===== src/rtl/mux21_arbiter_bmsce.sv =====
// Round-robin arbiter sharing a registered 2:1 mux data channel between two requesters.
// One-cycle grant latency, burst-limited tenure, no backpressure beyond the request/grant handshake.
module mux21_arbiter_bmsce #(
  parameter int MAX_BURST = 8
) (
  input  logic       clk,
  input  logic       rst_n,
  input  logic [7:0] ui_in,
  output logic [7:0] uo_out,
  input  logic [7:0] uio_in,
  output logic [7:0] uio_out,
  output logic [7:0] uio_oe,
  input  logic       ena
);

  // Encoding chosen so the state bits are the grant outputs directly.
  typedef enum logic [1:0] {
    IDLE = 2'b00,
    GNT0 = 2'b01,
    GNT1 = 2'b10
  } state_t;

  localparam logic [3:0] LAST = 4'(MAX_BURST - 1);

  state_t     state;
  logic       sel;
  logic       y;
  logic [3:0] burst_cnt;

  logic req0, req1, data0, data1, arb_en;

  assign req0   = ui_in[0];
  assign req1   = ui_in[1];
  assign data0  = ui_in[2];
  assign data1  = ui_in[3];
  assign arb_en = uio_in[0];

  wire unused_ok = &{1'b0, ena, ui_in[7:4], uio_in[7:1]};

  always_ff @(posedge clk or negedge rst_n) begin
    if (!rst_n) begin
      state     <= IDLE;
      sel       <= 1'b1;
      y         <= 1'b0;
      burst_cnt <= 4'd0;
    end else begin
      y <= (state == GNT0) ? data0 : (state == GNT1) ? data1 : 1'b0;
      if (!arb_en) begin
        state     <= IDLE;
        burst_cnt <= 4'd0;
      end else begin
        case (state)
          IDLE: begin
            burst_cnt <= 4'd0;
            // On a tie the side that did not own the channel last wins.
            if (req0 && (!req1 || sel)) begin
              state <= GNT0;
              sel   <= 1'b0;
            end else if (req1) begin
              state <= GNT1;
              sel   <= 1'b1;
            end
          end
          GNT0: begin
            if (req0) begin
              if (burst_cnt != LAST) begin
                burst_cnt <= burst_cnt + 4'd1;
              end else if (req1) begin
                state     <= GNT1;
                sel       <= 1'b1;
                burst_cnt <= 4'd0;
              end
            end else if (req1) begin
              state     <= GNT1;
              sel       <= 1'b1;
              burst_cnt <= 4'd0;
            end else begin
              state     <= IDLE;
              burst_cnt <= 4'd0;
            end
          end
          GNT1: begin
            if (req1) begin
              if (burst_cnt != LAST) begin
                burst_cnt <= burst_cnt + 4'd1;
              end else if (req0) begin
                state     <= GNT0;
                sel       <= 1'b0;
                burst_cnt <= 4'd0;
              end
            end else if (req0) begin
              state     <= GNT0;
              sel       <= 1'b0;
              burst_cnt <= 4'd0;
            end else begin
              state     <= IDLE;
              burst_cnt <= 4'd0;
            end
          end
          default: begin
            state     <= IDLE;
            burst_cnt <= 4'd0;
          end
        endcase
      end
    end
  end

  assign uo_out  = {burst_cnt, sel, state, y};
  assign uio_out = 8'h00;
  assign uio_oe  = 8'h00;

endmodule


===== config.mk =====
export PLATFORM = asap7
export DESIGN_NAME = mux21_arbiter_bmsce
export DESIGN_NICKNAME = d
export VERILOG_FILES = /design/src/rtl/mux21_arbiter_bmsce.sv
export SDC_FILE = /design/constraint.sdc
export NUM_CORES = 1
export LEC_CHECK = 0
export CORE_MARGIN = 1
export CORE_UTILIZATION = 35
export CORNER = BC
export CTS_CLUSTER_SIZE = 30
export DETAILED_ROUTE_END_ITERATION = 7
export DONT_BUFFER_PORTS = 1
export REMOVE_ABC_BUFFERS = 1
export SLEW_MARGIN = 10
export SYNTH_ARGS = -nofsm -noshare
export SYNTH_HDL_FRONTEND = slang
export SYNTH_SLANG_ARGS = --single-unit

===== constraint.sdc =====
# times in ps, capacitances in fF
create_clock -name clk -period 218 [get_ports clk]
set_clock_uncertainty 20 [all_clocks]
set_input_delay 32.7 -clock clk [delete_from_list [all_inputs] [get_ports clk]]
set_output_delay 32.7 -clock clk [all_outputs]
set_load 10 [all_outputs]

* After elaboration in Yosys (flattened, before gate mapping)
Index checks and enable logic that the tools add are counted.
Word-level totals: register bits 8, input port bits 19, output and inout bits 24, word-level logic and storage cells 52
Operators by class: add/sub/neg operators 1, eq/ne operators 10, mux-type cells 29, reductions and logical operators 8
Operators with widths (count):
- 4-bit 2-to-1 mux | 7
- 2-bit 2-to-1 mux | 9
- 4-bit != test (second input constant) | 3
- 1-bit 2-to-1 mux | 10
- 5-bit by 4-bit != test with 1-bit output (second input constant) | 2
- 4-bit one-hot mux with 2 select lines | 1
- 3-bit != test (second input constant) | 2
- 2-bit one-hot mux with 3 select lines | 1
- 4-bit by 1-bit adder with 4-bit output (second input constant) | 1
- 4-bit by 3-bit != test with 1-bit output (second input constant) | 1
- 4-bit AND reduction | 1
- 1-bit one-hot mux with 3 select lines | 1
- 3-bit AND reduction | 1
- 3-bit nonzero test | 1
- 2-bit by 1-bit == test with 1-bit output (second input constant) | 1
- 2-bit == test (second input constant) | 1
- 2-bit zero test | 1
- 2-bit AND reduction | 1
- 1-bit logical AND | 1
- 1-bit zero test | 1
- 1-bit logical OR | 1

* Longest topological paths before layout
Gate-level depths: netlist of the first run.
word-level depth 6, depth in mapped cells 6, gate-level depth less buffers 5

* Least setup slack after synthesis of the first run
OpenSTA, ideal clock, no wires.
path type register to register, start point reg burst_cnt[3], end point reg state[1], library setup time 15.1 ps, arrival time 167.1 ps, required time 182.9 ps, setup slack 15.8 ps, stages on the path, launching flop included 6, path buffers 0, period minus slack after synthesis 202.2 ps, path through DFFASRHQNx1 INVx1 OR2x2 OA211x2 OR5x1 OAI21x1
Between the ends: longest elaborated chain between the ends 3, elaborated cells between the ends (all ways) 4, those cells by class eq/ne (3); reduce/logical (1)
RTL lines:
- start: declaration | RTL line 28 | logic [3:0] burst_cnt;
- start signal: assignment | RTL line 67 | burst_cnt <= burst_cnt + 4'd1;
- start signal: assignment | RTL line 85 | burst_cnt <= burst_cnt + 4'd1;
- 4-bit by 3-bit != test with 1-bit output * | RTL line 66, 84
- 4-bit != test (no line)
- 3-bit AND reduction (no line) *
- end signal: assignment | RTL line 69 | state <= GNT1;
- end signal: assignment | RTL line 74 | state <= GNT1;
- end signal: assignment | RTL line 87 | state <= GNT0;
- end: declaration | RTL line 25 | state_t state;
Mark *: on every way between the ends. The rest lies on a longest branch, timed or not. A chain may end at the register's enable or synchronous reset.

* Worst setup path after layout of the first run
start point reg burst_cnt[1], end point reg state[0]
The elaborated chain is that of the path after synthesis.

==> metrics.csv, run 1 <==
metric,value,unit
syn_inst,80,
slowest_stage,DFFASRHQNx1,
worstMarginPinSlew,65.1,ps
final_area,11.1,um^2
final_common_cell,TIELOx1,
hold_viol,0,
die_h,7.06,um
vdd_ir_drop_max,4.84,mV
fin_util,0.456,
hpwl,136,um
grt_overflow,0,
drt_wl_total,170,um
antenna_cells,0,
cts_max_level,1,
crit_family,simple AND/OR/NAND/NOR gates,
rsz0062_at_grt,no,
synth_area,8.95,um^2
wl_m2,57,um
first_global_vias,700,
worst_setup_path_end_kind,register,
num_vias,686,
die-area,49.8,um^2
max_freq,4.71,GHz
rows,18,
drv_slew,0,
cp.required,213,ps
clock-sinks,8,
clockBufferDepth,2,
cts_tree,done,
cp-start-kind,register,
yosysWarningCount,1,
io_buffers,0,
dr.pass1.iters,2,
final_cell_mix,"TIELOx1, BUFx2, INVx1, BUFx3",
viasPerCell,4.94,
power.leakage,5.71,nW
status,finished clean,
path_clk_slew,11,ps
clk_latency,28,ps
start_util,0.367,
fp.coreArea,24.4,um^2
cp_cell_sequence,"OR3x2, OR2x2, OA211x2, OR4x2, OAI21x1, BUFx2",
ys_ff_latch,8,
hp-class,primary input to register,
cts_made_buffers,3,
powerDensity,20700,mW/mm^2
syn_to_final_growth,24.4,%
grt_first_pass_wirelength,283,um
dr_wl_m3,73,um
cp_max_fo,4,
layout.nets,124,
drtIter0Drc,1,
period_minus_slack,213,ps
boundaryPins,43,
wl_m4,24,um
gp_congestion,0.502,
wire_per_inst,1.22,um
relSlewSlack,0.797,
drc,0,
cap_violations,0,
final_antenna_net_count,0,
setup_viol_count_final,0,
cts-root-buf,BUFx2,
grtUsageTotal,0.0452,
path_class,register to register,
seq_area_frac_synth,0.339,
drive_gt1_frac,0.330,
final.period_utilization,0.975,
avgSynthCellArea,0.112,um^2
fillerInstances,167,
cpPeakStageDelay,46,ps
grt_max_degree,9,
die_width,7.06,um
tns,0,ps
dpl_cell_area,10.2,um^2
critPathBufInv,1,
arrival,208,ps
total_power,0.230,mW
synth_cell_types,23,
## cells by family after synthesis
logic type      synth area share
compound gates             0.156
simple gates               0.238
xor+xnor                  0.0179
other cells              0.00977
buf+inv                    0.225
fa+ha+maj                 0.0147
flops                      0.339
## worst paths after layout
path | from | end | slack [ps] | cells past startpoint
worst max-delay path | burst_cnt[1] | state[0] | 5 | 6
worst min-delay path | uio_in[0] | sel | 5 | 3
worst max register to register | burst_cnt[1] | state[0] | 5 | 6
worst min register to register | burst_cnt[3] | burst_cnt[1] | 39 | 2
max in group asynchronous | rst_n | sel | 151 | 3
min in group asynchronous | rst_n | burst_cnt[0] | 5 | 3
## registers in the layout (all words and copies together), names as in the netlist
signal,flops
burst_cnt,4
y,1
sel,1
state,2
## power breakdown
group	leakage, nW	switching [mW]	internal, mW	total, mW
clock network	0.130	0.0190	0.0184	0.0375
logic	4.74	0.0886	0.0455	0.134
registers	0.837	0.00870	0.0501	0.0588
## repair_timing
item,in CTS,in global routing
endpoints found under the setup margin,0,1
endpoints found under the hold margin,14,0
gates resized for setup,0,0
hold buffers,8,0
setup buffers,0,1
## metrics by stage
stage	instances	hold slack [ps]	setup WS, ps
5_1_grt	139	4.39	0.763
6_report	139	4.73	5.49
3_5_place_dp	127	-10.9	14.6
4_1_cts	138	4.58	2.69
3_3_place_gp	127	-11.1	16.1
2_1_floorplan	82	-13.1	3.81
## worst register-to-register path: stages, from the launching register on
cell,delay (ps)
DFFASRHQNx1,46
OR3x2,31
OR2x2,20
OA211x2,30
OR4x2,33
OAI21x1,6
BUFx2,15
## routing by layer
layer,GRT usage,vias to the layer above,share of wire
M7,0,-,0
M6,0,0,0
M5,0.0392,0,0.082
M4,0.0242,14,0.14
M3,0.0804,55,0.43
M2,0.0823,354,0.34
M1,-,263,-
## final cells by class
cell class              instances  area (um^2)  area share
clock buffers                   3        0.219      0.0196
inverters                      11        0.510      0.0458
multi-input cells              39         3.82       0.343
flip-flops and latches          8         3.03       0.272
well taps                      36         1.05      0.0942
tie cells                      24         1.05      0.0942
repair buffers                 18         1.46       0.131
## Yosys cell counts
master / count / area, um^2
OR5x1: 1 / 0.117
AOI21x1: 1 / 0.117
OAI21x1: 3 / 0.350
OR4x2: 1 / 0.117
TIEHIx1: 1 / 0.0437
TIELOx1: 1 / 0.0437
BUFx4f: 1 / 0.117
OR3x2: 1 / 0.102
NOR2x1: 2 / 0.175
OA21x2: 2 / 0.204
OR2x2: 4 / 0.350
NAND2x1: 4 / 0.350
BUFx2: 19 / 1.39
AND2x2: 1 / 0.0875
INVx3: 1 / 0.0729
DFFASRHQNx1: 8 / 3.03
OA211x2: 1 / 0.117
AND3x1: 6 / 0.525
MAJx2: 1 / 0.131
INVx1: 10 / 0.437
AO21x1: 7 / 0.612
XOR2x2: 1 / 0.160
AND4x1: 3 / 0.306
Note: power is estimated with default switching activity, not from simulation.
==> run 2: changes to the inputs <==
--- a/config.mk
+++ b/config.mk
@@ -5,7 +5,7 @@
 export SDC_FILE = /design/constraint.sdc
 export NUM_CORES = 1
 export LEC_CHECK = 0
-export CORE_MARGIN = 1
+export CORE_MARGIN = 1.2
 export CORE_UTILIZATION = 35
 export CORNER = BC
 export CTS_CLUSTER_SIZE = 30
==> run 2 against run 1 <==
  * Global-route usage shrank 0.37 points
  * Cell count is the same
  * Utilization up 0.50 points
  * Setup slack gained 1.7 ps
  * Sequential cell count unchanged
  * Cell area unchanged
  * Non-clock buffer count unchanged
  * Die area rose by 12%
  * Register-to-register slack gained 2 ps
  * Critical path type unchanged
  * Critical endpoint unchanged
  * Highest routed layer unchanged
==> metrics.csv, run 2 (synthesis results as in run 1) <==
metric,value,unit,change
cts_made_buffers,3,,unchanged
cp-start-kind,register,,
whs,4.78,ps,+0.0507 ps
viasPerCell,5.02,,+1.7%
cp.required,213,ps,about the same
power.leakage,5.71,nW,unchanged
reg_top3,"burst_cnt (4), state (2)",,
drtIter0Drc,1,,unchanged
hpwl,142,um,+4.6%
cp_max_fo,4,,unchanged
cts_max_level,1,,unchanged
status,finished clean,,
p_comb_frac,0.583,,about the same
p_switching,0.116,mW,-0.39%
clockBufferDepth,2,,unchanged
worst_setup_path_end_kind,register,,
cts-root-buf,BUFx2,,
wl_m4,19,um,-21%
antenna_cells,0,,unchanged
drive_gt1_frac,0.330,,unchanged
final.period_utilization,0.967,,-0.00778
cap_violations,0,,unchanged
ff2ff_setup_slack,7,ps,+2 ps
drc,0,,unchanged
grt_first_pass_wirelength,298,um,+5.3%
cp_cell_sequence,"OR3x2, OR2x2, OA211x2, OR4x2, OAI21x1, BUFx2",,
drt_wl_total,174,um,+2.4%
layout_setup_ws,7.18,ps,+1.70 ps
io_buffers,0,,unchanged
hold_viol,0,,unchanged
syn_to_final_growth,24.4,%,unchanged
crit_family,simple AND/OR/NAND/NOR gates,,
clock-sinks,8,,unchanged
boundaryPins,43,,unchanged
drv_slew,0,,unchanged
max_freq,4.74,GHz,+0.80%
path_clk_slew,11,ps,about the same
arrival,206,ps,-2 ps
die_width,7.46,um,+5.7%
cpPeakStageDelay,46,ps,about the same
top_register,burst_cnt,,
setup_viol_count_final,0,,unchanged
worstMarginPinSlew,64.9,ps,-0.200 ps
wire_per_inst,1.25,um,+2.4%
largest_reg_flops,4,,unchanged
relSlewSlack,0.797,,about the same
swShare,0.504,,-0.000925
rows,18,,unchanged
place_ws,14.7,ps,+0.0916 ps
die-area,55.6,um^2,+12%
rsz0062_at_grt,no,,
cts_tree,done,,
grt_overflow,0,,unchanged
clk_latency,27,ps,about the same
hp-class,primary input to asynchronous set/reset pin,,
grtUsageTotal,0.0415,,-0.00368
final_cell_mix,"TIELOx1, BUFx2, INVx1, BUFx3",,
final_antenna_net_count,0,,unchanged
num_vias,698,,+1.7%
fp.coreArea,24.1,um^2,-1.1%
wl_m2,59,um,+3.5%
final_common_cell,TIELOx1,,
r2r_end,state[0],,
vdd_ir_drop_max,4.12,mV,-15%
die_h,7.46,um,+5.7%
critPathBufInv,1,,unchanged
period_minus_slack,211,ps,-1.70 ps
grt_max_degree,9,,unchanged
gp_congestion,0.492,,-1.9%
reg2regPathDepth,6,,unchanged
powerDensity,20600,mW/mm^2,-0.21%
tns,0,ps,unchanged
first_global_vias,691,,-1.3%
start_util,0.371,,+0.00400
cell_internal_pwr,0.114,mW,about the same
post_cts_resized,0,,unchanged
slowest_stage,DFFASRHQNx1,,
path_class,register to register,,
pwr-share-clk,0.161,,-0.002
dr.pass1.iters,2,,unchanged
reg2reg_from,burst_cnt[1],,
dr_wl_m3,76,um,+4.1%
layout.nets,124,,unchanged
seqPwrFrac,0.256,,about the same
-- run 2: stage by stage --
stage,cells,area [um^2],util,total power [mW]
CTS,138,11.1,0.458,0.231
finish,139,11.1,0.461,0.230
global route,139,11.1,0.461,0.238
floorplan,82,8.41,-,0.167
detailed placement,127,10.2,0.425,0.186
global placement,127,10.2,0.425,0.187
-- run 2: what timing repair did --
action | CTS | global route
endpoints found under the hold margin | 14 | 0
endpoints found under the setup margin | 0 | 1
hold buffers | 8 | 0
setup buffers | 0 | 1
-- run 2: worst max-delay path by stage --
stage | startpoint | endpoint | slack [ps] | cells after the start
6_report | burst_cnt[1] | state[0] | 7 | 6
5_1_grt | burst_cnt[1] | state[0] | 0.8 | 6
2_1_floorplan | state[1] | burst_cnt[2] | 4 | 5
3_5_place_dp | burst_cnt[1] | state[1] | 15 | 5
3_3_place_gp | burst_cnt[1] | state[1] | 16 | 5
4_1_cts | burst_cnt[1] | state[0] | 3 | 6
-- run 2: worst register-to-register path, delay by kind of cell, from the launching register on --
family	cells	stage delay [ps]
simple gates	3	84
flops	1	46
compound gates	2	36
buf+inv	1	14
-- run 2: power by group through the flow --
stage | sequential, mW | combinational, mW | clock (mW)
floorplan | 0.0606 | 0.107 | 0
global placement | 0.0597 | 0.127 | 0
detailed placement | 0.0594 | 0.127 | 0
CTS | 0.0589 | 0.134 | 0.0377
global route | 0.0595 | 0.139 | 0.0397
finish | 0.0588 | 0.134 | 0.0370
-- run 2: area by class of cell --
cell class | instances | area [um^2]
clock buffer | 3 | 0.219
fill | 142 | 13.0
inverter | 11 | 0.510
multi-input combinational | 39 | 3.82
sequential | 8 | 3.03
tap | 36 | 1.05
tie | 24 | 1.05
timing repair buffer | 18 | 1.46
-- run 2: layer usage --
| metal | part of all wire | GRT usage |
|---|---|---|
| M2 | 0.34 | 0.0784 |
| M3 | 0.44 | 0.0749 |
| M4 | 0.11 | 0.0159 |
| M5 | 0.11 | 0.0371 |
| M6 | 0 | 0 |
| M7 | 0 | 0 |
==> run 3: changes to the inputs <==
==> constraint.sdc (replaced) <==
# times in ps, capacitances in fF
create_clock -name clk -period 220 [get_ports clk]
set_clock_uncertainty 20 [all_clocks]
set_input_delay 33 -clock clk [delete_from_list [all_inputs] [get_ports clk]]
set_output_delay 33 -clock clk [all_outputs]
set_load 10 [all_outputs]
==> run 3 against run 2 <==
  * Combinational power about the same
  * Global-route usage increased by 0.050 points
  * Setup slack got worse by 1.5 ps
  * Clock power fell by 2%
  * Worst hold slack gained 0.96 ps
  * Largest cell class unchanged
==> metrics.csv, run 3 (synthesis results as in run 1) <==
metric,value,unit,change
fillerInstances,137,,-3.5%
top_register,burst_cnt,,
cts_tree,done,,
hpwl,143,um,+0.35%
path_clk_slew,11,ps,about the same
grtUsageTotal,0.0420,,+0.000503
dpl_cell_area,10.2,um^2,unchanged
vdd_ir_drop_max,4.46,mV,+8.1%
grt_first_pass_wirelength,298,um,unchanged
seqPwrFrac,0.255,,about the same
reg_top3,"burst_cnt (4), state (2)",,
swShare,0.505,,+0.000756
cts-root-buf,BUFx2,,
grt_max_degree,9,,unchanged
syn_to_final_growth,23.5,%,
hold_viol,0,,unchanged
clockBufferDepth,2,,unchanged
fp.coreArea,24.1,um^2,unchanged
powerDensity,20600,mW/mm^2,about the same
final_antenna_net_count,0,,unchanged
cp.required,215,ps,+2 ps
tns,0,ps,unchanged
die-area,55.6,um^2,unchanged
grt_overflow,0,,unchanged
power.leakage,5.55,nW,-2.7%
period_minus_slack,214,ps,+3.48 ps
drv_slew,0,,unchanged
path_class,register to register,,
hold_depth,3,,
final_common_cell,TIELOx1,,
cp_max_fo,4,,unchanged
cp-start-kind,register,,
worst_setup_path_end_kind,register,,
final_cell_mix,"TIELOx1, BUFx2, INVx1",,
gp_congestion,0.496,,+0.69%
relSlewSlack,0.795,,-0.00201
final.period_utilization,0.974,,+0.00705
largest_reg_flops,4,,unchanged
reg2regPathDepth,6,,unchanged
cell_internal_pwr,0.113,mW,-1.0%
layout.nets,123,,-0.81%
p_comb_frac,0.585,,+0.002
max_freq,4.67,GHz,-1.6%
pwr-share-clk,0.160,,about the same
clk_latency,27,ps,about the same
cap_violations,0,,unchanged
arrival,209,ps,+3 ps
worstMarginPinSlew,65.5,ps,+0.645 ps
drc,0,,unchanged
rsz0062_at_grt,no,,
final_area,11.1,um^2,-0.79%
p_switching,0.115,mW,-0.73%
drive_gt1_frac,0.324,,-0.00657
clock-sinks,8,,unchanged
io_buffers,0,,unchanged
cts_max_level,1,,unchanged
wire_per_inst,1.31,um,+4.8%
viasPerCell,5.07,,+1.0%
hp-class,primary input to register,,
dr.pass1.iters,2,,unchanged
die_h,7.46,um,unchanged
drt_wl_total,181,um,+4.0%
num_vias,700,,+0.29%
drtIter0Drc,34,,+33
rows,18,,unchanged
first_global_vias,686,,-0.72%
setup_viol_count_final,0,,unchanged
status,finished clean,,
die_width,7.46,um,unchanged
cts_made_buffers,3,,unchanged
antenna_cells,0,,unchanged
boundaryPins,43,,unchanged
whs,5.74,ps,+0.956 ps
start_util,0.371,,unchanged
==> run 3: cell types whose count changed in the layout (fill, tap and decap cells not counted) <==
cell and change:
BUFx3 -1
==> run 3: what timing repair did <==
item | CTS | global route
gates resized for setup | 0 | 0
hold buffers | 8 | 0
endpoints found under the hold margin | 14 | 0
setup buffers | 0 | 0
==> run 3: final timing paths <==
kind / start / end / slack [ps]
setup / recovery: burst_cnt[1] / state[0] / 6
max in group asynchronous: rst_n / sel / 152
setup reg to reg: burst_cnt[1] / state[0] / 6
hold / removal: uio_in[0] / sel / 6
hold reg to reg: burst_cnt[0] / burst_cnt[0] / 38
min in group asynchronous: rst_n / burst_cnt[0] / 6
==> run 3: layout make-up <==
type	instances	area, um^2	area share
Inverter	11	0.510	0.0462
Tap cell	36	1.05	0.0950
Sequential cell	8	3.03	0.274
Timing Repair Buffer	17	1.37	0.124
Multi-Input combinational cell	39	3.82	0.346
Tie cell	24	1.05	0.0950
Clock buffer	3	0.219	0.0198
==> run 3: worst max-delay path: stages (launching register included) <==
cell and delay, ps:
DFFASRHQNx1 47, OR3x2 31, OR2x2 20, OA211x2 30
OR4x2 33, OAI21x1 6, BUFx2 14
==> run 3: metal layers <==
layer	wire length [um]	GRT usage	vias up
M5	17	0.0341	0
M6	0	0	0
M4	14	0.0152	22
M3	83	0.0776	50
M2	65	0.0809	367
M1	-	-	261
M7	0	0	-
==> run 3: stage by stage <==
stage	setup WS (ps)	util	total power, mW	instances
3_5_place_dp	17.3	0.425	0.185	127
4_1_cts	5.22	0.458	0.228	138
5_1_grt	1.54	0.458	0.237	138
6_report	5.70	0.458	0.228	138
2_1_floorplan	5.81	-	0.166	82
3_3_place_gp	18.0	0.425	0.185	127
==> run 3: power by group through the flow <==
stage	combinational (mW)	clock [mW]	sequential, mW
2_1_floorplan	0.106	0	0.0600
3_3_place_gp	0.126	0	0.0592
3_5_place_dp	0.126	0	0.0588
4_1_cts	0.133	0.0370	0.0581
5_1_grt	0.139	0.0394	0.0587
6_report	0.133	0.0364	0.0581
